This design was run with a modified .lib file in place of the original IHP SG13G2 PDK's. Gate delays, capacitances and power were changed (see the excerpt below), so these are not the results of the original IHP SG13G2. The PDK's .lef, .gds and wire RC files are unchanged.

<file path="config.mk">
export PLATFORM = ihp-sg13g2
export DESIGN_NAME = db_ram_1p_ctrl_flat
export DESIGN_NICKNAME = d
export VERILOG_FILES = /design/src/rtl/db_ram_1p_ctrl_pkg.sv /design/src/rtl/db_ram_1p_ctrl_if.sv /design/src/rtl/db_ram_1p_ctrl_rbuf.sv /design/src/rtl/db_ram_1p_ctrl.sv /design/src/flat_wrapper.sv
export SDC_FILE = /design/constraint.sdc
export NUM_CORES = 1
export LEC_CHECK = 0
export BUFFER_PORTS_ARGS = -buffer_cell sg13g2_buf_2
export CORE_MARGIN = 18
export CORE_UTILIZATION = 57
export CTS_CLUSTER_DIAMETER = 40
export DETAILED_ROUTE_END_ITERATION = 6
export LIB_FILES = /design/modified/sg13g2_stdcell_typ_1p20V_25C.lib
export PLACE_DENSITY_LB_ADDON = 0.05
export SKIP_LAST_GASP = 1
export SLEW_MARGIN = 5
export SYNTH_ARGS = -nofsm -noshare
export SYNTH_HDL_FRONTEND = slang
export SYNTH_HIERARCHICAL = 1
export SYNTH_SLANG_ARGS = --single-unit
</file>
<file path="constraint.sdc">
create_clock -name clk -period 7.6 [get_ports clk]
set_clock_uncertainty 0.05 [all_clocks]
set_input_delay 1.52 -clock clk [delete_from_list [all_inputs] [get_ports clk]]
set_output_delay 1.52 -clock clk [all_outputs]
set_load 0.02 [all_outputs]
</file>
<file path="src/rtl/db_ram_1p_ctrl_pkg.sv">
`default_nettype none
// ============================================================================
// Module   : db_ram_1p_ctrl_pkg
// Brief    : Shared encodings and default widths for the deblocking
//            single-port RAM controller slice.
// Revision : 1.0 - initial release
// ============================================================================
package db_ram_1p_ctrl_pkg;

    // Default geometry of the deblocking line/pixel RAMs
    localparam int DB_WORD_WIDTH = 128;
    localparam int DB_ADDR_WIDTH = 8;

    // Active-low RAM control pin encodings
    localparam logic CEN_ON  = 1'b0;
    localparam logic CEN_OFF = 1'b1;
    localparam logic WEN_WR  = 1'b0;
    localparam logic WEN_RD  = 1'b1;
    localparam logic OEN_ON  = 1'b0;
    localparam logic OEN_OFF = 1'b1;

    // Which channel wins the next contested cycle
    typedef enum logic [0:0] {
        PRIO_WR = 1'b0,
        PRIO_RD = 1'b1
    } prio_e;

endpackage : db_ram_1p_ctrl_pkg
`default_nettype wire

</file>
<file path="src/rtl/db_ram_1p_ctrl_if.sv">
`default_nettype none
// ============================================================================
// Module   : db_ram_1p_ctrl_if
// Brief    : Request/return channels from the deblocking datapath plus the
//            active-low single-port RAM pins. The controller uses the slave
//            modport; the datapath/RAM side uses master.
// Revision : 1.0 - initial release
// ============================================================================
interface db_ram_1p_ctrl_if
    import db_ram_1p_ctrl_pkg::*;
#(
    parameter int Word_Width = DB_WORD_WIDTH,
    parameter int Addr_Width = DB_ADDR_WIDTH
);
    // Write request channel
    logic                  wr_req_i;
    logic [Addr_Width-1:0] wr_addr_i;
    logic [Word_Width-1:0] wr_data_i;
    logic                  wr_ack_o;
    // Read request channel
    logic                  rd_req_i;
    logic [Addr_Width-1:0] rd_addr_i;
    logic                  rd_ack_o;
    // Read return stream
    logic                  rd_valid_o;
    logic [Word_Width-1:0] rd_data_o;
    logic                  rd_ready_i;
    // RAM pins
    logic                  ram_cen_o;
    logic                  ram_oen_o;
    logic                  ram_wen_o;
    logic [Addr_Width-1:0] ram_addr_o;
    logic [Word_Width-1:0] ram_data_o;
    logic [Word_Width-1:0] ram_data_i;

    modport slave (
        input  wr_req_i, wr_addr_i, wr_data_i, rd_req_i, rd_addr_i,
               rd_ready_i, ram_data_i,
        output wr_ack_o, rd_ack_o, rd_valid_o, rd_data_o,
               ram_cen_o, ram_oen_o, ram_wen_o, ram_addr_o, ram_data_o
    );

    modport master (
        output wr_req_i, wr_addr_i, wr_data_i, rd_req_i, rd_addr_i,
               rd_ready_i, ram_data_i,
        input  wr_ack_o, rd_ack_o, rd_valid_o, rd_data_o,
               ram_cen_o, ram_oen_o, ram_wen_o, ram_addr_o, ram_data_o
    );

endinterface : db_ram_1p_ctrl_if
`default_nettype wire

</file>
<file path="src/rtl/db_ram_1p_ctrl_rbuf.sv">
`default_nettype none
// ============================================================================
// Module   : db_ram_1p_ctrl_rbuf
// Brief    : Circular read-return FIFO. Head data reads as zero when empty.
//            Pointers wrap modulo DEPTH, so DEPTH need not be a power of two.
// Revision : 1.0 - initial release
// ============================================================================
module db_ram_1p_ctrl_rbuf #(
    parameter int WIDTH = 128,
    parameter int DEPTH = 2
) (
    input  wire logic                       clk,
    input  wire logic                       rst,
    input  wire logic                       i_push,
    input  wire logic [WIDTH-1:0]           i_push_data,
    input  wire logic                       i_pop,
    output logic [$clog2(DEPTH+1)-1:0]      o_count,
    output logic                            o_valid,
    output logic [WIDTH-1:0]                o_head
);
    localparam int PW = $clog2(DEPTH);
    localparam int CW = $clog2(DEPTH+1);
    localparam logic [PW-1:0] c_LAST = PW'(DEPTH - 1);

    logic [WIDTH-1:0] r_mem [DEPTH];
    logic [PW-1:0]    r_wr_ptr;
    logic [PW-1:0]    r_rd_ptr;
    logic [CW-1:0]    r_count;
    logic             w_pop;

    // A pop on an empty buffer is ignored
    assign w_pop = i_pop & o_valid;

    // Pointer and occupancy tracking; simultaneous push/pop keeps count
    always_ff @(posedge clk or posedge rst) begin
        if (rst) begin
            r_wr_ptr <= '0;
            r_rd_ptr <= '0;
            r_count  <= '0;
        end else begin
            if (i_push)
                r_wr_ptr <= (r_wr_ptr == c_LAST) ? '0 : r_wr_ptr + PW'(1);
            if (w_pop)
                r_rd_ptr <= (r_rd_ptr == c_LAST) ? '0 : r_rd_ptr + PW'(1);
            case ({i_push, w_pop})
                2'b10:   r_count <= r_count + CW'(1);
                2'b01:   r_count <= r_count - CW'(1);
                default: r_count <= r_count;
            endcase
        end
    end

    // Data storage; contents need no reset since the head is masked when empty
    always_ff @(posedge clk) begin
        if (i_push)
            r_mem[r_wr_ptr] <= i_push_data;
    end

    assign o_count = r_count;
    assign o_valid = (r_count != '0);
    assign o_head  = o_valid ? r_mem[r_rd_ptr] : '0;

    // The upstream credit check must never let a push land in a full buffer
    a_no_overflow: assert property (@(posedge clk) disable iff (rst)
        !(i_push && !w_pop && (r_count == CW'(DEPTH))));

endmodule : db_ram_1p_ctrl_rbuf
`default_nettype wire

</file>
<file path="src/rtl/db_ram_1p_ctrl.sv">
`default_nettype none
// ============================================================================
// Module   : db_ram_1p_ctrl
// Brief    : Single-port deblocking RAM initiator. Arbitrates a write and a
//            read request channel onto one active-low RAM port, tracks the
//            one-cycle read latency and buffers returned data in a FIFO.
//            A read is only issued when the FIFO is guaranteed a free slot.
// Options  : DB_RAM_1P_CTRL_RR_ARB_EN - alternate priority on contested
//            cycles instead of fixed write priority.
// Revision : 1.0 - initial release
// ============================================================================
module db_ram_1p_ctrl
    import db_ram_1p_ctrl_pkg::*;
#(
    parameter int Word_Width = DB_WORD_WIDTH,
    parameter int Addr_Width = DB_ADDR_WIDTH,
    parameter int FIFO_DEPTH = 2
) (
    input  wire logic          clk,
    input  wire logic          rst,
    db_ram_1p_ctrl_if.slave    bus
);
    localparam int CW = $clog2(FIFO_DEPTH + 1);
    localparam int SW = CW + 1;

    logic                  r_inflight;
    logic [Addr_Width-1:0] r_addr;
    logic [Word_Width-1:0] r_data;

    logic [CW-1:0]         w_count;
    logic                  w_valid;
    logic [Word_Width-1:0] w_head;
    logic [SW-1:0]         w_credit;
    logic                  w_pop;
    logic                  w_rd_ok;
    logic                  w_wr_elig;
    logic                  w_rd_elig;
    logic                  w_wr_gnt;
    logic                  w_rd_gnt;

    // Slots committed once this cycle's pop is accounted for
    assign w_pop     = w_valid & bus.rd_ready_i;
    assign w_credit  = SW'(w_count) + SW'(r_inflight) - SW'(w_pop);
    assign w_rd_ok   = (w_credit < SW'(FIFO_DEPTH));
    // Grants are suppressed while reset is held so the RAM stays deselected
    assign w_wr_elig = bus.wr_req_i & ~rst;
    assign w_rd_elig = bus.rd_req_i & w_rd_ok & ~rst;

`ifdef DB_RAM_1P_CTRL_RR_ARB_EN
    prio_e r_prio;
    prio_e w_prio_nxt;

    // Round-robin grant: on a contested cycle the winner yields next time
    always_comb begin
        w_wr_gnt   = w_wr_elig;
        w_rd_gnt   = w_rd_elig & ~w_wr_elig;
        w_prio_nxt = r_prio;
        if (w_wr_elig && w_rd_elig) begin
            if (r_prio == PRIO_RD) begin
                w_wr_gnt   = 1'b0;
                w_rd_gnt   = 1'b1;
                w_prio_nxt = PRIO_WR;
            end else begin
                w_prio_nxt = PRIO_RD;
            end
        end
    end

    // Priority token register
    always_ff @(posedge clk or posedge rst) begin
        if (rst)
            r_prio <= PRIO_WR;
        else
            r_prio <= w_prio_nxt;
    end
`else
    // Fixed grant: write always beats an eligible read
    always_comb begin
        w_wr_gnt = w_wr_elig;
        w_rd_gnt = w_rd_elig & ~w_wr_elig;
    end
`endif

    // RAM pin drive; address/data hold their last value when idle
    assign bus.wr_ack_o   = w_wr_gnt;
    assign bus.rd_ack_o   = w_rd_gnt;
    assign bus.ram_cen_o  = (w_wr_gnt | w_rd_gnt) ? CEN_ON : CEN_OFF;
    assign bus.ram_wen_o  = w_wr_gnt ? WEN_WR : WEN_RD;
    assign bus.ram_oen_o  = r_inflight ? OEN_ON : OEN_OFF;
    assign bus.ram_addr_o = w_wr_gnt ? bus.wr_addr_i :
                            w_rd_gnt ? bus.rd_addr_i : r_addr;
    assign bus.ram_data_o = w_wr_gnt ? bus.wr_data_i : r_data;

    // Read-in-flight flag and held RAM address/data
    always_ff @(posedge clk or posedge rst) begin
        if (rst) begin
            r_inflight <= 1'b0;
            r_addr     <= '0;
            r_data     <= '0;
        end else begin
            r_inflight <= w_rd_gnt;
            if (w_wr_gnt)
                r_addr <= bus.wr_addr_i;
            else if (w_rd_gnt)
                r_addr <= bus.rd_addr_i;
            if (w_wr_gnt)
                r_data <= bus.wr_data_i;
        end
    end

    db_ram_1p_ctrl_rbuf #(
        .WIDTH (Word_Width),
        .DEPTH (FIFO_DEPTH)
    ) u_rbuf (
        .clk         (clk),
        .rst         (rst),
        .i_push      (r_inflight),
        .i_push_data (bus.ram_data_i),
        .i_pop       (w_pop),
        .o_count     (w_count),
        .o_valid     (w_valid),
        .o_head      (w_head)
    );

    assign bus.rd_valid_o = w_valid;
    assign bus.rd_data_o  = w_head;

endmodule : db_ram_1p_ctrl
`default_nettype wire

</file>
<file path="src/flat_wrapper.sv">
// flat-port wrapper written by rule: the top's interface ports become plain ports
module db_ram_1p_ctrl_flat import db_ram_1p_ctrl_pkg::*;
#(
    parameter int Word_Width = DB_WORD_WIDTH,
    parameter int Addr_Width = DB_ADDR_WIDTH,
    parameter int FIFO_DEPTH = 2
)
  (clk, rst, bus_wr_req_i, bus_wr_addr_i, bus_wr_data_i, bus_rd_req_i, bus_rd_addr_i, bus_rd_ready_i, bus_ram_data_i, bus_wr_ack_o, bus_rd_ack_o, bus_rd_valid_o, bus_rd_data_o, bus_ram_cen_o, bus_ram_oen_o, bus_ram_wen_o, bus_ram_addr_o, bus_ram_data_o);
  db_ram_1p_ctrl_if #(.Word_Width(Word_Width), .Addr_Width(Addr_Width)) bus_i ();
  input  wire logic clk;
  input  wire logic rst;
  input wire logic [$bits(bus_i.wr_req_i)-1:0] bus_wr_req_i;
  input wire logic [$bits(bus_i.wr_addr_i)-1:0] bus_wr_addr_i;
  input wire logic [$bits(bus_i.wr_data_i)-1:0] bus_wr_data_i;
  input wire logic [$bits(bus_i.rd_req_i)-1:0] bus_rd_req_i;
  input wire logic [$bits(bus_i.rd_addr_i)-1:0] bus_rd_addr_i;
  input wire logic [$bits(bus_i.rd_ready_i)-1:0] bus_rd_ready_i;
  input wire logic [$bits(bus_i.ram_data_i)-1:0] bus_ram_data_i;
  output wire logic [$bits(bus_i.wr_ack_o)-1:0] bus_wr_ack_o;
  output wire logic [$bits(bus_i.rd_ack_o)-1:0] bus_rd_ack_o;
  output wire logic [$bits(bus_i.rd_valid_o)-1:0] bus_rd_valid_o;
  output wire logic [$bits(bus_i.rd_data_o)-1:0] bus_rd_data_o;
  output wire logic [$bits(bus_i.ram_cen_o)-1:0] bus_ram_cen_o;
  output wire logic [$bits(bus_i.ram_oen_o)-1:0] bus_ram_oen_o;
  output wire logic [$bits(bus_i.ram_wen_o)-1:0] bus_ram_wen_o;
  output wire logic [$bits(bus_i.ram_addr_o)-1:0] bus_ram_addr_o;
  output wire logic [$bits(bus_i.ram_data_o)-1:0] bus_ram_data_o;
  assign bus_i.wr_req_i = bus_wr_req_i;
  assign bus_i.wr_addr_i = bus_wr_addr_i;
  assign bus_i.wr_data_i = bus_wr_data_i;
  assign bus_i.rd_req_i = bus_rd_req_i;
  assign bus_i.rd_addr_i = bus_rd_addr_i;
  assign bus_i.rd_ready_i = bus_rd_ready_i;
  assign bus_i.ram_data_i = bus_ram_data_i;
  assign bus_wr_ack_o = bus_i.wr_ack_o;
  assign bus_rd_ack_o = bus_i.rd_ack_o;
  assign bus_rd_valid_o = bus_i.rd_valid_o;
  assign bus_rd_data_o = bus_i.rd_data_o;
  assign bus_ram_cen_o = bus_i.ram_cen_o;
  assign bus_ram_oen_o = bus_i.ram_oen_o;
  assign bus_ram_wen_o = bus_i.ram_wen_o;
  assign bus_ram_addr_o = bus_i.ram_addr_o;
  assign bus_ram_data_o = bus_i.ram_data_o;
  db_ram_1p_ctrl #(.Word_Width(Word_Width), .Addr_Width(Addr_Width), .FIFO_DEPTH(FIFO_DEPTH)) u_core (.clk(clk), .rst(rst), .bus(bus_i));
endmodule
</file>
<file path="ihp-sg13g2_excerpts/config.mk">
# From ihp-sg13g2/config.mk (excerpt)
# A value set with ?= is a default, which the design's own settings replace.
export DONT_USE_CELLS += \
sg13g2_lgcp_1 \
sg13g2_sighold \
sg13g2_slgcp_1 \
sg13g2_dfrbp_2
export IO_PLACER_V ?= Metal2
export IO_PLACER_H ?= Metal3
export MIN_ROUTING_LAYER    ?= Metal2
export MAX_ROUTING_LAYER    ?= Metal5
</file>
<file path="ihp-sg13g2_excerpts/tech.lef">
# From ihp-sg13g2/lef/sg13g2_tech.lef (excerpt)
LAYER Metal1
  TYPE ROUTING ;
  DIRECTION HORIZONTAL ;
  PITCH 0.42 ;
  WIDTH 0.16 ;
END Metal1
LAYER Metal2
  TYPE ROUTING ;
  DIRECTION VERTICAL ;
  PITCH 0.48 ;
  WIDTH 0.20 ;
END Metal2
LAYER Metal3
  TYPE ROUTING ;
  DIRECTION HORIZONTAL ;
  PITCH 0.42 ;
  WIDTH 0.20 ;
END Metal3
LAYER Metal4
  TYPE ROUTING ;
  DIRECTION VERTICAL ;
  PITCH 0.48 ;
  WIDTH 0.20 ;
END Metal4
LAYER Metal5
  TYPE ROUTING ;
  DIRECTION HORIZONTAL ;
  PITCH 0.42 ;
  WIDTH 0.20 ;
END Metal5
# From ihp-sg13g2/lef/sg13g2_stdcell.lef (excerpt)
SITE CoreSite
  CLASS CORE ;
  SIZE 0.48 BY 3.78 ;
END CoreSite
</file>
<file path="ihp-sg13g2_excerpts/setRC.tcl">
# From ihp-sg13g2/setRC.tcl (excerpt)
# Resistance in kohm and capacitance in pF, per um of wire. Final timing uses extracted values instead.
set_layer_rc -layer Metal2 -resistance 2.53519E-03 -capacitance 1.69121E-04
set_layer_rc -layer Metal3 -resistance 1.54329E-03 -capacitance 1.82832E-04
set_layer_rc -layer Metal4 -resistance 6.31424E-04 -capacitance 1.66454E-04
set_layer_rc -layer Metal5 -resistance 6.84051E-04 -capacitance 8.57431E-05
set_wire_rc -signal -resistance 2.07259E-03 -capacitance 1.73072E-04
set_wire_rc -clock -resistance 2.48603E-03 -capacitance 1.44812E-04
</file>
<file path="ihp-sg13g2_excerpts/modified/cells.lib">
/* Modified .lib (not the original IHP SG13G2 values) */
/* An excerpt, not the whole library; the values are the modified ones that the flow read. Cells:
   for some kinds of gate, the type with the most instances after synthesis of run 1. Some cells of
   the worst setup path after layout of run 1 are included. Delay tables are given for some arcs of
   that path, cut to the rows and columns near its slews and loads. Where several tables fit an
   arc's edges, the slowest sets its delay; tables that set no delay on this path are left out.
   Further tables are examples, with their first few index points only. Other cells, attributes and
   tables are omitted. */
/* /design/modified/sg13g2_stdcell_typ_1p20V_25C.lib (modified) */
library (sg13g2_stdcell_typ_1p20V_25C) {
  delay_model : table_lookup;
  capacitive_load_unit (1,pf);
  leakage_power_unit : "1pW";
  time_unit : "1ns";
  voltage_unit : "1V";
  nom_voltage : 1.2;
  power_lut_template (POWER_7x7ds1) {
    variable_1 : input_transition_time;
    variable_2 : total_output_net_capacitance;
  }
  lu_table_template (TIMING_DELAY_7x7ds1) {
    variable_1 : input_net_transition;
    variable_2 : total_output_net_capacitance;
  }
  power_lut_template (passive_POWER_7x1ds1) {
    variable_1 : input_transition_time;
  }
  cell (sg13g2_a21oi_1) {
    area : 9.072;
    cell_leakage_power : 271.31;
    pin (Y) {
      direction : "output";
      function : "!((A1*A2)+B1)";
      max_capacitance : 0.3;
      timing () {
        related_pin : "A1";
        timing_sense : negative_unate;
        timing_type : combinational;
        cell_rise (TIMING_DELAY_7x7ds1) {
          index_1 ("0.0186, 0.0966");
          index_2 ("0.001, 0.0234, 0.039");
          values ( \
            "0.0497248, 0.189425, 0.28486", \
            "0.0770067, 0.223832, 0.319716" \
          );
        }
      }
    }
    pin (A1) {
      direction : "input";
      capacitance : 0.00259197;
      rise_capacitance : 0.00256789;
      fall_capacitance : 0.00261605;
    }
    pin (A2) {
      direction : "input";
      capacitance : 0.00262256;
      rise_capacitance : 0.00266241;
      fall_capacitance : 0.00258272;
    }
    pin (B1) {
      direction : "input";
      capacitance : 0.00247533;
      rise_capacitance : 0.00253597;
      fall_capacitance : 0.0024147;
    }
  }
  cell (sg13g2_and2_1) {
    area : 9.072;
    cell_leakage_power : 249.074;
    pin (X) {
      direction : "output";
      function : "(A*B)";
      max_capacitance : 0.3;
      timing () {
        related_pin : "A";
        timing_sense : positive_unate;
        timing_type : combinational;
        cell_rise (TIMING_DELAY_7x7ds1) {
          index_1 ("0.0186, 0.0966");
          index_2 ("0.001, 0.0234");
          values ( \
            "0.0636456, 0.129679", \
            "0.0945477, 0.161515" \
          );
        }
      }
    }
    pin (A) {
      direction : "input";
      capacitance : 0.0019832;
      rise_capacitance : 0.00198461;
      fall_capacitance : 0.00198178;
    }
    pin (B) {
      direction : "input";
      capacitance : 0.00197817;
      rise_capacitance : 0.00201981;
      fall_capacitance : 0.00193654;
    }
  }
  cell (sg13g2_buf_1) {
    area : 7.2576;
    pin (X) {
      direction : "output";
      function : "A";
      max_capacitance : 0.3;
      timing () {
        related_pin : "A";
        timing_sense : positive_unate;
        timing_type : combinational;
        cell_rise (TIMING_DELAY_7x7ds1) {
          index_1 ("0.0966, 0.174, 0.3294, 0.6408, 1.263");
          index_2 ("0.039, 0.0648");
          values ( \
            "0.144656, 0.198517", \
            "0.160757, 0.214709", \
            "0.184639, 0.238348", \
            "0.219088, 0.272728", \
            "0.268652, 0.321864" \
          );
        }
      }
    }
    pin (A) {
      direction : "input";
      capacitance : 0.00205968;
      rise_capacitance : 0.00208638;
      fall_capacitance : 0.00203299;
    }
  }
  cell (sg13g2_buf_2) {
    area : 9.072;
    cell_leakage_power : 252.348;
    pin (X) {
      direction : "output";
      function : "A";
      max_capacitance : 0.6;
      timing () {
        related_pin : "A";
        timing_sense : positive_unate;
        timing_type : combinational;
        cell_rise (TIMING_DELAY_7x7ds1) {
          index_1 ("0.0186, 0.0966, 0.174");
          index_2 ("0.001, 0.0468");
          values ( \
            "0.0420512, 0.0946515", \
            "0.0701313, 0.123542", \
            "0.0882998, 0.142822" \
          );
        }
        cell_fall (TIMING_DELAY_7x7ds1) {
          index_1 ("0.0186, 0.0966");
          index_2 ("0.001, 0.0468");
          values ( \
            "0.0457858, 0.091926", \
            "0.0729965, 0.120112" \
          );
        }
      }
    }
    pin (A) {
      direction : "input";
      capacitance : 0.00238353;
      rise_capacitance : 0.00242333;
      fall_capacitance : 0.00234372;
    }
  }
  cell (sg13g2_dfrbpq_1) {
    area : 48.9888;
    cell_leakage_power : 1215.03;
    pin (Q) {
      direction : "output";
      function : "IQ";
      max_capacitance : 0.3;
      timing () {
        related_pin : "CLK";
        timing_sense : non_unate;
        timing_type : rising_edge;
        cell_rise (TIMING_DELAY_7x7ds1) {
          index_1 ("0.0186, 0.0966, 0.174");
          index_2 ("0.001, 0.0234");
          values ( \
            "0.14537, 0.206047", \
            "0.180311, 0.241523", \
            "0.204183, 0.265283" \
          );
        }
      }
    }
    pin (CLK) {
      direction : "input";
      capacitance : 0.00296356;
      rise_capacitance : 0.0031772;
      fall_capacitance : 0.0027143;
      internal_power () {
        rise_power (passive_POWER_7x1ds1) {
          index_1 ("0.0186, 0.0966");
          values ( \
            "0.0174539, 0.0168436" \
          );
        }
      }
    }
    pin (D) {
      direction : "input";
      capacitance : 0.00151899;
      rise_capacitance : 0.0015082;
      fall_capacitance : 0.0015298;
    }
    pin (RESET_B) {
      direction : "input";
      capacitance : 0.00544273;
      rise_capacitance : 0.00545335;
      fall_capacitance : 0.00543387;
    }
    ff (IQ,IQN) {
      clear : "RESET_B'";
      clocked_on : "CLK";
      next_state : "D";
    }
  }
  cell (sg13g2_inv_1) {
    area : 5.4432;
    cell_leakage_power : 101.435;
    pin (Y) {
      direction : "output";
      function : "!(A)";
      max_capacitance : 0.3;
      timing () {
        related_pin : "A";
        timing_sense : negative_unate;
        timing_type : combinational;
        cell_rise (TIMING_DELAY_7x7ds1) {
          index_1 ("0.0186, 0.0966, 0.174");
          index_2 ("0.001, 0.0234");
          values ( \
            "0.0164518, 0.0679175", \
            "0.0318667, 0.101903", \
            "0.0395674, 0.128824" \
          );
        }
      }
    }
    pin (A) {
      direction : "input";
      capacitance : 0.00283878;
      rise_capacitance : 0.00289001;
      fall_capacitance : 0.00278755;
    }
  }
  cell (sg13g2_mux2_1) {
    area : 18.144;
    cell_leakage_power : 640.481;
    pin (X) {
      direction : "output";
      function : "(!S*A0)+(S*A1)";
      max_capacitance : 0.3;
      timing () {
        related_pin : "S";
        timing_sense : negative_unate;
        timing_type : combinational;
        when : "(A0 * !A1)";
        cell_fall (TIMING_DELAY_7x7ds1) {
          index_1 ("0.174, 0.3294");
          index_2 ("0.001, 0.0234, 0.039");
          values ( \
            "0.193266, 0.259153, 0.295551", \
            "0.223782, 0.289763, 0.326061" \
          );
        }
      }
      internal_power () {
        related_pin : "S";
        rise_power (POWER_7x7ds1) {
          index_1 ("0.0186, 0.0966");
          index_2 ("0.001, 0.0234, 0.039");
          values ( \
            "0.0120721, 0.0125783, 0.0126149", \
            "0.0119506, 0.0124312, 0.0125088" \
          );
        }
      }
    }
    pin (A0) {
      direction : "input";
      capacitance : 0.00283616;
      rise_capacitance : 0.00287947;
      fall_capacitance : 0.00279284;
    }
    pin (A1) {
      direction : "input";
      capacitance : 0.0029423;
      rise_capacitance : 0.00298544;
      fall_capacitance : 0.00289917;
    }
    pin (S) {
      direction : "input";
      capacitance : 0.00515132;
      rise_capacitance : 0.00519852;
      fall_capacitance : 0.00510411;
    }
  }
  cell (sg13g2_nand2b_1) {
    area : 9.072;
    cell_leakage_power : 218.651;
    pin (Y) {
      direction : "output";
      function : "!(!A_N*B)";
      max_capacitance : 0.3;
      timing () {
        related_pin : "A_N";
        timing_sense : positive_unate;
        timing_type : combinational;
        cell_rise (TIMING_DELAY_7x7ds1) {
          index_1 ("0.0186, 0.0966, 0.174");
          index_2 ("0.001, 0.0234, 0.039");
          values ( \
            "0.0364629, 0.0822941, 0.112759", \
            "0.0598088, 0.106039, 0.136635", \
            "0.0745325, 0.121186, 0.151733" \
          );
        }
      }
      internal_power () {
        related_pin : "B";
        rise_power (POWER_7x7ds1) {
          index_1 ("0.0186, 0.0966, 0.174");
          index_2 ("0.001, 0.0234");
          values ( \
            "0.00358526, 0.00385396", \
            "0.00333138, 0.00362248", \
            "0.0035602, 0.0035166" \
          );
        }
      }
    }
    pin (A_N) {
      direction : "input";
      capacitance : 0.00219734;
      rise_capacitance : 0.00222666;
      fall_capacitance : 0.00216801;
    }
    pin (B) {
      direction : "input";
      capacitance : 0.00296486;
      rise_capacitance : 0.00308084;
      fall_capacitance : 0.0028489;
    }
  }
  cell (sg13g2_nor2b_1) {
    area : 9.072;
    pin (Y) {
      direction : "output";
      function : "!(A+!B_N)";
      max_capacitance : 0.3;
      timing () {
        related_pin : "B_N";
        timing_sense : positive_unate;
        timing_type : combinational;
        cell_rise (TIMING_DELAY_7x7ds1) {
          index_1 ("0.0186, 0.0966, 0.174");
          index_2 ("0.039, 0.0648, 0.108");
          values ( \
            "0.319363, 0.481085, 0.752029", \
            "0.356491, 0.518376, 0.78929", \
            "0.380153, 0.542155, 0.81324" \
          );
        }
      }
    }
    pin (A) {
      direction : "input";
      capacitance : 0.00245572;
      rise_capacitance : 0.0025178;
      fall_capacitance : 0.00239365;
    }
    pin (B_N) {
      direction : "input";
      capacitance : 0.00190338;
      rise_capacitance : 0.00192875;
      fall_capacitance : 0.00187802;
    }
  }
  cell (sg13g2_nor2b_2) {
    area : 12.7008;
    cell_leakage_power : 565.1;
    pin (Y) {
      direction : "output";
      function : "!(A+!B_N)";
      max_capacitance : 0.6;
    }
    pin (A) {
      direction : "input";
      capacitance : 0.00476419;
      rise_capacitance : 0.0048955;
      fall_capacitance : 0.00463288;
    }
    pin (B_N) {
      direction : "input";
      capacitance : 0.00225159;
      rise_capacitance : 0.00228902;
      fall_capacitance : 0.00221417;
    }
  }
  cell (sg13g2_o21ai_1) {
    area : 9.072;
    cell_leakage_power : 244.415;
    pin (Y) {
      direction : "output";
      function : "!((A1+A2)*B1)";
      max_capacitance : 0.3;
      timing () {
        related_pin : "A1";
        timing_sense : negative_unate;
        timing_type : combinational;
        cell_rise (TIMING_DELAY_7x7ds1) {
          index_1 ("0.0186, 0.0966, 0.174");
          index_2 ("0.001, 0.0234");
          values ( \
            "0.062831, 0.210209", \
            "0.0896274, 0.24067", \
            "0.107051, 0.266739" \
          );
        }
      }
    }
    pin (A1) {
      direction : "input";
      capacitance : 0.00333783;
      rise_capacitance : 0.00342954;
      fall_capacitance : 0.00324613;
    }
    pin (A2) {
      direction : "input";
      capacitance : 0.00330719;
      rise_capacitance : 0.00349226;
      fall_capacitance : 0.00312212;
    }
    pin (B1) {
      direction : "input";
      capacitance : 0.00317753;
      rise_capacitance : 0.00326662;
      fall_capacitance : 0.00308844;
    }
  }
  cell (sg13g2_or4_1) {
    area : 14.5152;
    cell_leakage_power : 248.218;
    pin (X) {
      direction : "output";
      function : "(A+B+C+D)";
      max_capacitance : 0.3;
      timing () {
        related_pin : "A";
        timing_sense : positive_unate;
        timing_type : combinational;
        cell_rise (TIMING_DELAY_7x7ds1) {
          index_1 ("0.0186, 0.0966");
          index_2 ("0.001, 0.0234");
          values ( \
            "0.0695765, 0.141307", \
            "0.113949, 0.185522" \
          );
        }
      }
    }
    pin (A) {
      direction : "input";
      capacitance : 0.00274312;
      rise_capacitance : 0.00275708;
      fall_capacitance : 0.00272916;
    }
    pin (B) {
      direction : "input";
      capacitance : 0.00264698;
      rise_capacitance : 0.00268419;
      fall_capacitance : 0.00260978;
    }
    pin (C) {
      direction : "input";
      capacitance : 0.00261225;
      rise_capacitance : 0.00266629;
      fall_capacitance : 0.00255823;
    }
    pin (D) {
      direction : "input";
      capacitance : 0.00252523;
      rise_capacitance : 0.00263576;
      fall_capacitance : 0.00241469;
    }
  }
  cell (sg13g2_tiehi) {
    area : 7.2576;
    cell_leakage_power : 120.777;
    pin (L_HI) {
      direction : "output";
      function : "1";
    }
  }
  cell (sg13g2_xor2_1) {
    area : 14.5152;
    cell_leakage_power : 242.11;
    pin (X) {
      direction : "output";
      function : "(A^B)";
      max_capacitance : 0.3;
      timing () {
        related_pin : "A";
        timing_sense : non_unate;
        timing_type : combinational;
        cell_rise (TIMING_DELAY_7x7ds1) {
          index_1 ("0.0186, 0.0966");
          index_2 ("0.001, 0.0234, 0.039");
          values ( \
            "0.0728205, 0.236427, 0.348481", \
            "0.108301, 0.277471, 0.389889" \
          );
        }
      }
    }
    pin (A) {
      direction : "input";
      capacitance : 0.00471112;
      rise_capacitance : 0.00476719;
      fall_capacitance : 0.00465504;
    }
    pin (B) {
      direction : "input";
      capacitance : 0.0042112;
      rise_capacitance : 0.00427775;
      fall_capacitance : 0.00414465;
    }
  }
}
</file>
Results with the modified .lib:
Word level (Yosys, flattened, before mapping) --
Memory sizes are Yosys's and may differ from the RTL's. Index checks and enable logic that the tools add are counted.
Storage, ports and cells: logic and storage cells 39, bits in registers 141, bits of input ports 277, output and inout port bits 270, memories kept 1, bits in writable memories 256
Cells by class: equal/unequal tests 2, add/sub/neg operators 6, order comparisons 1, reductions and logical operators 2, bitwise gates (word level) 9, mux-type cells 12
Memory list:
- u_core.u_rbuf.r_mem | depth 2, width 128, rd ports 1, clocked after Yosys merged registers in 0, write ports 1, RTL line db_ram_1p_ctrl_rbuf.sv:25 | logic [WIDTH-1:0] r_mem [DEPTH];
Operators by type and width (count):
- 128-bit two-way mux | 2
- 8-bit two-way mux | 2
- 1-bit two-way mux | 7
- 1-bit bitwise AND | 6
- 2-bit one-hot mux with 2 select lines | 1
- 2-bit nonzero test | 2
- 2-bit by 1-bit adder with 3-bit output | 1
- 3-bit by 2-bit less-than comparator with 1-bit output, second input constant | 1
- 3-bit by 1-bit subtractor with 3-bit output | 1
- 1-bit adder, second input constant | 2
- 2-bit by 1-bit adder with 2-bit output, second input constant | 1
- 2-bit by 1-bit == test with 1-bit output, second input constant | 1
- 2-bit == test, second input constant | 1
- 1-bit inverter | 2
- 2-bit by 1-bit subtractor with 2-bit output, second input constant | 1
- 1-bit bitwise OR | 1

Longest topological paths before layout --
Gate-level depths: netlist of run 1.
depth in word-level cells 9, mapped depth 9, gate-level depth less buffers 7

Modules after synthesis --
Netlist of run 1, hierarchy kept.
By module, submodules not included:
- db_ram_1p_ctrl_rbuf | cells each 992, times used 1, seq. area each 12737.1 µm², area each 22130.2 µm²
- db_ram_1p_ctrl | cells each 322, times used 1, seq. area each 6711.5 µm², area each 9532.5 µm²

Worst setup path after synthesis of run 1 --
Ideal clock, no wire load.
path kind input to output, start point input port bus_rd_ready_i, end point output port bus_ram_addr_o[0], stages 7, setup slack 3801 ps, required time 6030 ps, path buffers 2, data arrival time 2229 ps, cells stage by stage nand2_2 -> or4_1 -> and4_1 -> buf_4 -> or2_1 -> buf_4 -> o21ai_1
On the way: longest elaborated chain between the ends 8
Ends and longest elaborated chain:
- start, declared | RTL line flat_wrapper.sv:17 | input wire logic [$bits(bus_i.rd_ready_i)-1:0] bus_rd_ready_i;
- 1-bit bitwise AND | RTL line db_ram_1p_ctrl.sv:42 | assign w_pop = w_valid & bus.rd_ready_i;
- 3-bit by 1-bit subtractor with 3-bit output | RTL line db_ram_1p_ctrl.sv:43 | assign w_credit = SW'(w_count) + SW'(r_inflight) - SW'(w_pop);
- 3-bit by 2-bit less-than comparator with 1-bit output | RTL line db_ram_1p_ctrl.sv:44 | assign w_rd_ok = (w_credit < SW'(FIFO_DEPTH));
- 1-bit bitwise AND (2 in a row) | RTL line db_ram_1p_ctrl.sv:47 | assign w_rd_elig = bus.rd_req_i & w_rd_ok & ~rst;
- 1-bit bitwise AND | RTL line db_ram_1p_ctrl.sv:80 | w_rd_gnt = w_rd_elig & ~w_wr_elig;
- via bus_rd_ack_o | RTL line flat_wrapper.sv:20 | output wire logic [$bits(bus_i.rd_ack_o)-1:0] bus_rd_ack_o;
- 8-bit two-way mux | RTL line db_ram_1p_ctrl.sv:91 | w_rd_gnt ? bus.rd_addr_i : r_addr;
- 8-bit two-way mux | RTL line db_ram_1p_ctrl.sv:90 | assign bus.ram_addr_o = w_wr_gnt ? bus.wr_addr_i :
- end, declared | RTL line flat_wrapper.sv:26 | output wire logic [$bits(bus_i.ram_addr_o)-1:0] bus_ram_addr_o;
The timed path passes the listed nets, and every way through them passes these cells.

Final worst setup path of run 1 --
start point input port bus_wr_req_i, end point output port bus_ram_data_o[124]
On the way: longest elaborated chain between the ends 2
Ends and longest elaborated chain:
- start, declared | RTL line flat_wrapper.sv:12 | input wire logic [$bits(bus_i.wr_req_i)-1:0] bus_wr_req_i;
- 1-bit bitwise AND | RTL line db_ram_1p_ctrl.sv:46 | assign w_wr_elig = bus.wr_req_i & ~rst;
- 128-bit two-way mux | RTL line db_ram_1p_ctrl.sv:92 | assign bus.ram_data_o = w_wr_gnt ? bus.wr_data_i : r_data;
- end, declared | RTL line flat_wrapper.sv:27 | output wire logic [$bits(bus_i.ram_data_o)-1:0] bus_ram_data_o;
Every way passes these cells.

Cells and area after synthesis of run 1, for the excerpt's cell types --
Instances and area:
- dfrbpq_1 | count 397, area of all instances 19448.6 µm²
- mux2_1 | count 385, area of all instances 6985.4 µm²
- nand2b_1 | count 130, area of all instances 1179.4 µm²
- a21oi_1 | count 129, area of all instances 1170.3 µm²
- buf_2 | count 44, area of all instances 399.2 µm²
- buf_1 | count 17, area of all instances 123.4 µm²
- inv_1 | count 17, area of all instances 92.5 µm²
- o21ai_1 | count 10, area of all instances 90.7 µm²
- xor2_1 | count 2, area of all instances 29.0 µm²
- and2_1 | count 2, area of all instances 18.1 µm²
- or4_1 | count 1, area of all instances 14.5 µm²
- nor2b_2 | count 1, area of all instances 12.7 µm²
- nor2b_1 | count 1, area of all instances 9.1 µm²
- tiehi | count 1, area of all instances 7.3 µm²
- types not in the excerpt (12) | count 177, area of all instances 2082.6 µm²
- all cells | count 1314, area of all instances 31662.8 µm²

Cell delays on the worst setup path of the routed design of run 1 --
With extracted wires. A load is pins plus wire; the timer also models wire resistance, so a delay can differ from the table's value at that load.
Start of the path: path kind input to output, input arrival 1.5200 ns
Arcs:
- buf_2 | arc A to X, edge in and out rise to rise, wire delay to the input 0.0001 ns, input slew 0.0001 ns, fanout 2, output load 0.0061 pF, arc delay 0.0412 ns, arrival at the output 1.5613 ns
- nor2b_1 | arc B_N to Y, edge in and out rise to rise, wire delay to the input 0.0000 ns, input slew 0.0175 ns, fanout 8, output load 0.0620 pF, arc delay 0.4608 ns, arrival at the output 2.0222 ns
- buf_1 | arc A to X, edge in and out rise to rise, wire delay to the input 0.0039 ns, input slew 0.5621 ns, fanout 8, output load 0.0411 pF, arc delay 0.2146 ns, arrival at the output 2.2406 ns
- buf_1 | arc A to X, edge in and out rise to rise, wire delay to the input 0.0005 ns, input slew 0.1310 ns, fanout 8, output load 0.0481 pF, arc delay 0.1704 ns, arrival at the output 2.4115 ns
- buf_1 | arc A to X, edge in and out rise to rise, wire delay to the input 0.0009 ns, input slew 0.1507 ns, fanout 8, output load 0.0494 pF, arc delay 0.1774 ns, arrival at the output 2.5898 ns
- buf_1 | arc A to X, edge in and out rise to rise, wire delay to the input 0.0006 ns, input slew 0.1546 ns, fanout 8, output load 0.0601 pF, arc delay 0.2003 ns, arrival at the output 2.7907 ns
- mux2_1 | arc S to X, edge in and out rise to fall, wire delay to the input 0.0009 ns, input slew 0.1867 ns, fanout 2, output load 0.0123 pF, arc delay 0.2288 ns, arrival at the output 3.0204 ns
- buf_2 | arc A to X, edge in and out fall to fall, wire delay to the input 0.0003 ns, input slew 0.0607 ns, fanout 1, output load 0.0245 pF, arc delay 0.0842 ns, arrival at the output 3.1049 ns
At the end point: data arrival time 3.1052 ns, required time 6.0300 ns, setup slack 2.9248 ns

Results with the modified .lib:
==> metrics.md, run 1 <==
| Metric | Value |
|---|---|
| Dpl cells | `between 2k and 2.5k` |
| CTS tree | `built` |
| Die area | `0.0738 mm²` |
| Initial antenna violation count | `0` |
| F_max | `between 200 and 250 MHz` |
| Area grow syn2layout | `36.2%` |
| Gate count of the mapped netlist | `between 1k and 1.5k` |
| Static Leak | `2.32 µW` |
| Avg WL per Cell | `between 30 and 40 µm` |
| Setup TNS | `0 ns` |
| Sequential fraction of the synthesis area | `approximately 61%` |
| Setup Buffers After CTS | `0` |
| Final setup viols | `0` |
| Clk slew on worst S/H paths | `~0.020 ns` |
| Simple-gate portion of the synthesized area | `7.07%` |
| FP Rows | `62` |
| Layout net count | `~2.5k` |
| DP Wirelength | `just under 60,000 µm` |
| Synth area leaders | `dfrbpq_1 61%, mux2_1 22%, nand2b_1 3.7%` |
| Via Count | `around 13k` |
| DRC Markers | `0` |
| Tmin final | `4.68 ns` |
| Failing checks | `max-fanout violations` |
| Finished Layout Cells | `around 2.3k` |
| First-pass GRT wire length | `roughly 110,000 µm` |
| Required time of the critical path | `6.03 ns` |
| Pre-antenna DRT Iters | `4` |
| Die height | `about 270 µm` |
| Vias per inst | `between 5 and 6` |
| Number of CTS-inserted buffers | `95` |
| GP Congestion | `about 0.56` |
| PwrDens | `around 290 mW/mm²` |
| Routed Antenna Nets | `0` |
| Hold Vio Cnt, Final | `0` |
| Cell taking the most area after synthesis | `dfrbpq_1` |
| Fin crit share | `about three fifths` |
| Fin. max-slew vios | `0` |
| CP Capture Type | `output port` |
| Status | `finished, violations left` |
| Crit-path max FO | `8` |
| Mux share of post-synthesis cell area | `22.1%` |
| Post-synthesis xor/xnor area fraction | `less than 1%` |
| Clock latency on the worst-skew pair | `between 0.2 and 0.3 ns` |
| Well tap count | `0` |
| Clock sinks | `around 400` |
| Compound-cell area share of the yosys netlist | `4.29%` |
| WP data arrival | `between 3 and 4 ns` |
| Main combinational cell family by area after synthesis | `multiplexers` |
| All-Layer GR Usage | `12.6%` |
| Post-CTS resize count | `0` |
| Remaining global-route overflow | `0` |
| Antenna diode count | `0` |
| Syn Area/Cell | `roughly 24 µm²` |
| Top FF cell, synth | `dfrbpq_1` |
| # hold bufs at CTS | `0` |
| Most common cell in the netlist | `dfrbpq_1` |
| Vias in the first global route | `roughly 13k` |
| WS Path Type | `in2out` |
| Port bufs | `between 500 and 600` |
| Ratio of cells with drive above 1 in the final layout | `between 20 and 30%` |
| Total wire length | `73,900 µm` |
| Initial Util | `57.4%` |
| Max Cap Violations | `0` |
| Worst slew pin tran | `about 0.56 ns` |
| RSZ-0062 raised after global routing | `false` |
| Worst hold-check path type | `reg2reg` |
| Yosys cell types | `26` |
| Top-area cell type share of the netlist area | `61.4%` |
| Worst Setup Start Kind | `primary input` |
| Die extent in x | `between 200 and 300 µm` |
| Syn. warnings | `5` |
| 1st-iter DRT viols | `between 500 and 600` |
| # IOs | `roughly 550` |
| Peak supply drop | `a little under 0.005 V` |
| Core Region | `0.0551 mm²` |
| Max-fanout violation count | `1` |
| Commonest cells in the netlist | `397 x dfrbpq_1, 385 x mux2_1, 130 x nand2_1, 130 x nand2b_1, 129 x a21oi_1` |
| Synthesized cell area | `~0.032 mm²` |
| CTS Buffer Depth | `3` |
| Rel. slew slack | `approximately 78%` |
| Root buffer cell | `buf_8` |
| Max H-tree Level | `4` |
| Synth Register Bits | `slightly below 400` |
| Largest net degree at the start of global routing | `17` |
==> where the power goes <==
part | internal (µW) | total [µW] | switching, µW
clock | 2960 | 3750 | 794
sequential | 6130 | 6380 | 250
combinational | 1330 | 2280 | 951
==> worst paths after layout <==
kind / start / endpoint / slack, ns / depth (start not counted)
setup / recovery: bus_wr_req_i / bus_ram_data_o[124] / 2.92 / 8
hold / removal: u_core/r_addr[5] / u_core/r_addr[5] / 0.24 / 2
setup reg to reg: u_core/r_inflight / u_core/u_rbuf/r_mem[0][69] / 5.37 / 10
hold reg to reg: u_core/r_addr[5] / u_core/r_addr[5] / 0.24 / 2
max in group asynchronous: rst / u_core/r_data[121] / 5.25 / 6
min in group asynchronous: rst / u_core/u_rbuf/r_wr_ptr / 1.46 / 2
==> metrics by stage <==
step                      utilization, %  instance area, µm²  hold slack, ns  power [µW]  setup slack (ns)
after global routing                78.3               43100           0.243       12700              2.82
final                               78.3               43100           0.235       12400              2.92
after CTS                           78.3               43100           0.234       12400              2.93
after floorplan                        -               33500           0.218        7930              3.80
after detailed placement            69.0               38000           0.220        8660              2.94
after global placement              69.0               38000           0.222        8600              2.97
==> critical path, cell delays in order <==
cell,delay [ns]
buf_2,0.04
nor2b_1,0.46
buf_1,0.21
buf_1,0.17
buf_1,0.18
buf_1,0.20
mux2_1,0.23
buf_2,0.08
==> area by class of cell <==
type,instances,area (µm²)
clock buffer,112,4820
clock inverter,40,278
fill,2047,12000
inverter,17,92.5
multi-input combinational,807,10600
sequential,397,19400
tie,256,1860
timing repair buffer,692,6010
==> cells by family (layout without fill, tap and decap cells) <==
kind of cell	after synthesis	in the layout
multiplexers	385	385
buffers and inverters	109	861
AND/OR/NAND/NOR	271	271
XOR/XNOR	3	3
flip-flops	397	397
other	1	256
AO/OA/AOI/OAI	148	148
==> registers in the layout (all words and copies together) (netlist names) <==
| signal | count |
|---|---|
| u_core/u_rbuf/r_mem | 256 |
| u_core/r_data | 128 |
| u_core/r_addr | 8 |
| u_core/u_rbuf/o_count | 2 |
| u_core/r_inflight | 1 |
| u_core/u_rbuf/r_rd_ptr | 1 |
| u_core/u_rbuf/r_wr_ptr | 1 |
==> cells in the final DEF, fill, tap and decap left out, drive strengths merged <==
master / netlist / final
a21oi: 129 / 129
a22oi: 9 / 9
nor3: 1 / 1
xor2: 2 / 2
and4: 1 / 1
inv: 17 / 57
nand2b: 130 / 130
and2: 2 / 2
dfrbpq: 397 / 397
mux2: 385 / 385
nor2: 2 / 2
tiehi: 1 / 256
or4: 1 / 1
buf: 92 / 804
nor2b: 2 / 2
xnor2: 1 / 1
nand2: 131 / 131
o21ai: 10 / 10
or2: 1 / 1
==> routing by layer <==
| metal | wire [µm] | GRT usage (%) | share of wire (%) | vias up |
|---|---|---|---|---|
| Metal1 | - | - | - | 6541 |
| Metal4 | 1440 | 0.414 | 1.9 | 4 |
| Metal5 | 12 | 0 | 0.016 | - |
| Metal2 | 38700 | 30.5 | 52 | 5837 |
| Metal3 | 33700 | 20.6 | 46 | 157 |
(Power assumes the default switching activity.)
==> run 2: changes to the inputs <==
- ABC_AREA: unset -> 1
- CORE_UTILIZATION: 57 -> 48
- clock period: 7.6 -> 3.76 ns (I/O delays scaled with it)
Results with the modified .lib:
==> metrics.md, run 2 <==
| Metric | Value |
|---|---|
| Status | `finished, violations left` |
| Failing checks | `max-fanout violations` |
| Hold Path Depth | `2` |
| Synthesized cell area | `approximately 0.034 mm²` |
| Worst slew pin tran | `0.202 ns` |
| Final setup viols | `0` |
| Metal3 WL | `~34,000 µm` |
| # IOs | `around 550` |
| Post-CTS resize count | `0` |
| First-pass GRT wire length | `115,000 µm` |
| WS Path Type | `in2out` |
| Most common cell after layout, fill and taps aside | `buf_2` |
| Most common cell in the netlist | `dfrbpq_1` |
| Setup TNS | `0 ns` |
| Antenna diode count | `0` |
| Placed inst area | `between 0.03 and 0.04 mm²` |
| GP Congestion | `approximately 0.60` |
| Clock latency on the worst-skew pair | `around 0.28 ns` |
| All-Layer GR Usage | `between 10% and 20%` |
| Initial Util | `around half` |
| CTS tree | `built` |
| Root buffer cell | `buf_8` |
| Vias in the first global route | `approximately 16k` |
| Largest net degree at the start of global routing | `17` |
| Synth area leaders | `dfrbpq_1 57%, nand2b_1 6.8%, mux2_1 6.8%` |
| Metal4 wire len | `599 µm` |
| # hold bufs at CTS | `0` |
| Yosys cell types | `21` |
| Vias per inst | `5.09` |
| Die extent in x | `303 µm` |
| Ratio of cells with drive above 1 in the final layout | `around 24%` |
| Cell area after layout | `approximately 0.046 mm²` |
| F_max | `about 400 MHz` |
| Core Region | `around 0.070 mm²` |
| CTS Buffer Depth | `3` |
| Static Leak | `between 3 and 4 µW` |
| Worst Setup Start Kind | `primary input` |
| 1st-iter DRT viols | `around 690` |
| Avg WL per Cell | `about 26 µm` |
| Tmin final | `about 2.6 ns` |
| Top-area cell type share of the netlist area | `56.8%` |
| Largest register by flop count | `u_core/u_rbuf/r_mem` |
| Sequential fraction of the synthesis area | `a little under three fifths` |
| Worst Hold End | `u_core/u_rbuf/r_mem[0][11]` |
| R2R setup slack | `roughly 2.2 ns` |
| RSZ-0062 raised after global routing | `false` |
| Required time of the critical path | `about 3.0 ns` |
| Well tap count | `0` |
| Top FF cell, synth | `dfrbpq_1` |
| Commonest non-fill, non-tap cells in the layout | `547 x buf_2, 397 x dfrbpq_1, 305 x inv_1` |
| Commonest cells in the netlist | `397 x dfrbpq_1, 298 x nand2_1, 283 x inv_1` |
| Fin crit share | `approximately 68%` |
| Gate count of the mapped netlist | `~1.9k` |
| Die height | `approximately 300 µm` |
| Number of CTS-inserted buffers | `111` |
| Fill cells | `between 3k and 4k` |
| Worst hold-check path type | `reg2reg` |
| Port bufs | `~550` |
| Wl on Metal2 | `41,800 µm` |
| Remaining global-route overflow | `0` |
| Peak supply drop | `0.0185 V` |
| Initial antenna violation count | `0` |
| Fin. max-slew vios | `0` |
| DP Wirelength | `61,000 µm` |
| Setup Buffers After CTS | `0` |
| Max Cap Violations | `0` |
| Crit-path max FO | `8` |
| FF-to-FF End | `u_core/u_rbuf/r_mem[1][53]` |
| Worst R2R Start | `u_core/r_inflight` |
| Synth Register Bits | `about 400` |
| Max H-tree Level | `4` |
| Pre-antenna DRT Iters | `5` |
| Hold Vio Cnt, Final | `0` |
| Die area | `between 0.09 and 0.1 mm²` |
| Layout net count | `roughly 3.2k` |
| DRC Markers | `0` |
| Largest register FFs | `around 260` |
| PwrDens | `613 mW/mm²` |
| Syn Area/Cell | `18.0 µm²` |
| Clk slew on worst S/H paths | `approximately 0.020 ns` |
| Hold wc startpoint | `u_core/u_rbuf/r_mem[0][11]` |
| Cell taking the most area after synthesis | `dfrbpq_1` |
| Biggest regs | `u_core/u_rbuf/r_mem (256), u_core/r_data (128), u_core/r_addr (8)` |
| CP Capture Type | `output port` |
| Max-fanout violation count | `1` |
| WP data arrival | `1.77 ns` |
| Clock sinks | `397` |
| Worst Reg2Reg Path Length in Cells | `10` |
| Routed Antenna Nets | `0` |
| Rel. slew slack | `between 90% and 100%` |
| FP Rows | `70` |
| Via Count | `15.0k` |
| Total wire length | `about 76,000 µm` |
| Area grow syn2layout | `33.8%` |
| Syn. warnings | `5` |
[run 2: per-layer routing]
metal,part of all wire (%),GRT usage (%),vias to the layer above
Metal2,55,26.4,6796
Metal4,0.78,0.00923,3
Metal3,44,17.2,127
Metal1,-,-,8080
Metal5,0.0092,0,-
[run 2: kinds of logic after synthesis]
| logic type | Yosys count | share of synthesized area (%) |
|---|---|---|
| other | 1 | 0.0212 |
| buffers and inverters | 406 | 12.2 |
| AND/OR/NAND/NOR | 712 | 17.3 |
| multiplexers | 128 | 6.78 |
| AO/OA/AOI/OAI | 256 | 6.78 |
| XOR/XNOR | 1 | 0.0424 |
| flip-flops | 397 | 56.8 |
[run 2: worst max-delay path by stage]
stage	start	end
2_1_floorplan	rst	bus_ram_addr_o[0]
3_3_place_gp	rst	bus_ram_data_o[43]
3_5_place_dp	rst	bus_ram_data_o[98]
4_1_cts	rst	bus_ram_data_o[98]
5_1_grt	rst	bus_ram_data_o[55]
6_report	rst	bus_ram_data_o[98]
[run 2: cell type report]
| class | count | area [µm²] | area share, % |
|---|---|---|---|
| Tie cell | 256 | 1860 | 4.06 |
| Multi-Input combinational cell | 1097 | 10600 | 23.1 |
| Clock buffer | 133 | 5680 | 12.4 |
| Inverter | 289 | 1590 | 3.47 |
| Clock inverter | 46 | 323 | 0.705 |
| Sequential cell | 397 | 19400 | 42.5 |
| Timing Repair Buffer | 733 | 6310 | 13.8 |
[run 2: power breakdown]
group / total (µW) / switching, µW / internal, µW
combinational: 6450 / 3080 / 3370
clock: 8800 / 1750 / 7040
sequential: 12900 / 446 / 12400
[run 2: worst max-delay path, cell delays in order]
cell and delay, ns:
buf_2 0.05, inv_4 0.02, nand2_2 0.06, buf_2 0.12, buf_1 0.13, buf_1 0.15
buf_1 0.18, mux2_1 0.22, buf_2 0.08
[run 2: stage by stage]
stage	power (µW)	instances	hold WS, ns	util, %	worst slack [ns]
4_1_cts	28200	2951	0.202	65.0	1.17
2_1_floorplan	17500	2156	0.185	-	1.30
5_1_grt	29000	2951	0.211	65.0	1.10
6_report	28100	2951	0.198	65.0	1.19
3_5_place_dp	19400	2772	0.197	56.5	1.18
3_3_place_gp	19300	2772	0.193	56.5	1.22
==> run 3: changes to the inputs <==
- CORE_UTILIZATION: 48 -> 54
- clock period: 3.76 -> 2.52 ns (I/O delays scaled with it)
Results with the modified .lib:
==> metrics.md, run 3 (synthesized netlist as in run 2, its figures left out) <==
| Metric | Value |
|---|---|
| Max Cap Violations | `0` |
| Peak supply drop | `between 0.02 and 0.025 V` |
| Total power | `roughly 40,000 µW` |
| F_max | `502 MHz` |
| Clk slew on worst S/H paths | `0.02 ns` |
| Well tap count | `0` |
| Antenna diode count | `0` |
| Initial Util | `54.6%` |
| PwrDens | `slightly below 900 mW/mm²` |
| Vias in the first global route | `16.1k` |
| Crit-path max FO | `8` |
| Failing checks | `max-fanout violations` |
| Biggest regs | `u_core/u_rbuf/r_mem (256), u_core/r_data (128), u_core/r_addr (8)` |
| GP Congestion | `about 0.6` |
| Worst Hold End | `u_core/u_rbuf/r_mem[1][8]` |
| Worst Setup Slack post-DPL | `between 0.4 and 0.5 ns` |
| Max H-tree Level | `4` |
| Total wire length | `approximately 74,000 µm` |
| Port bufs | `between 500 and 600` |
| Final setup viols | `0` |
| Hold Vio Cnt, Final | `0` |
| Clock sinks | `~400` |
| Layout net count | `3,156` |
| Setup TNS | `0 ns` |
| First-pass GRT wire length | `approximately 110,000 µm` |
| Largest net degree at the start of global routing | `17` |
| R2R setup slack | `between 1 and 1.5 ns` |
| Hold Path Depth | `2` |
| Status | `finished, violations left` |
| Worst hold-check path type | `reg2reg` |
| Number of CTS-inserted buffers | `97` |
| Worst Reg2Reg Path Length in Cells | `8` |
| Rel. slew slack | `92.3%` |
| WS Path Type | `reg2out` |
| DRC Markers | `0` |
| Post-CTS resize count | `0` |
| Avg WL per Cell | `25.3 µm` |
| Via Count | `15.0k` |
| Pre-antenna DRT Iters | `4` |
| CP Launch Point | `u_core/u_rbuf/o_count[0]` |
| Die height | `288 µm` |
| RSZ-0062 raised after global routing | `false` |
| WP data arrival | `around 1.4 ns` |
| Die area | `0.0828 mm²` |
| Die extent in x | `288 µm` |
| Initial antenna violation count | `0` |
| Remaining global-route overflow | `0` |
| Worst slew pin tran | `0.193 ns` |
| Max-fanout violation count | `1` |
| 1st-iter DRT viols | `683` |
| Worst Setup Start Kind | `flop` |
| Required time of the critical path | `about 2.0 ns` |
| CTS tree | `built` |
| Setup Buffers After CTS | `0` |
| CP Capture Type | `output port` |
| Area grow syn2layout | `31.6%` |
| CTS Buffer Depth | `3` |
| Largest register FFs | `256` |
| Setup WS post-layout | `around 0.53 ns` |
| Hold wc startpoint | `u_core/u_rbuf/r_mem[1][8]` |
| Vias per inst | `between 5 and 6` |
| Core Region | `0.0627 mm²` |
| Root buffer cell | `buf_8` |
| Fin. max-slew vios | `0` |
| Largest register by flop count | `u_core/u_rbuf/r_mem` |
| # hold bufs at CTS | `0` |
| Ratio of cells with drive above 1 in the final layout | `approximately a quarter` |
| Routed Antenna Nets | `0` |
| Static Leak | `~2.9 µW` |
| Worst R2R Start | `u_core/r_inflight` |
| # IOs | `approximately 550` |
| FP Rows | `66` |
| All-Layer GR Usage | `11.2%` |
| DP Wirelength | `just under 60,000 µm` |
| Fin crit share | `around four fifths` |
| Commonest non-fill, non-tap cells in the layout | `549 x buf_2, 397 x dfrbpq_1, 301 x inv_1` |
| FF-to-FF End | `u_core/u_rbuf/r_mem[1][65]` |
| Tmin final | `~2 ns` |
| Clock latency on the worst-skew pair | `roughly 0.27 ns` |
| Most common cell after layout, fill and taps aside | `buf_2` |
## run 3: changes by cell type in the layout (fill, tap and decap cells not counted)
cell / delta
buf_16: -16
inv_4: +1
buf_8: -2
buf_2: +2
buf_1: +6
inv_1: -4
inv_2: -1
## run 3: how the worst max path moves through the flow
stage | to | slack [ns] | depth (start not counted)
detailed placement | u_core/r_data[53] | 0.48 | 10
global placement | u_core/r_data[53] | 0.56 | 10
CTS | bus_rd_data_o[72] | 0.47 | 10
global route | bus_rd_data_o[67] | 0.34 | 10
finish | bus_rd_data_o[72] | 0.53 | 10
floorplan | bus_ram_addr_o[0] | 0.55 | 6
## run 3: report_power, final
group          internal (µW)  switching (µW)
logic                   5040            4570
clock network           9090            2430
registers              18500             654
total                  32600            7650
## run 3: per-layer routing
| metal | track usage [%] | vias to the layer above | routed length [µm] |
|---|---|---|---|
| Metal1 | - | 8046 | - |
| Metal2 | 27.2 | 6815 | 40300 |
| Metal3 | 18.4 | 152 | 33000 |
| Metal4 | 0.182 | 2 | 1020 |
| Metal5 | 0 | - | 19 |
## run 3: through the flow
step           hold slack, ns  cell area (µm²)  std cells  util [%]
5_1_grt                 0.208            45100       2937      71.8
6_report                0.199            45100       2937      71.8
3_5_place_dp            0.197            39900       2780      63.5
3_3_place_gp            0.193            39900       2780      63.5
4_1_cts                 0.202            45100       2937      71.8
2_1_floorplan           0.185            36100       2156         -
## run 3: critical path, cell delays in order, from the launching register on
cell	delay, ns
dfrbpq_1	0.21
inv_2	0.04
nand2_1	0.06
buf_1	0.12
buf_2	0.10
buf_1	0.12
buf_1	0.15
buf_1	0.17
nand3_1	0.10
inv_1	0.03
buf_2	0.07
## run 3: layout make-up
cell class / count / area [µm²]
clock buffers: 115 / 4910
fillers: 2899 / 17700
inverters: 289 / 1590
flip-flops and latches: 397 / 19400
tie cells: 256 / 1860
multi-input cells: 1097 / 10600
clock inverters: 42 / 305
repair buffers: 741 / 6370
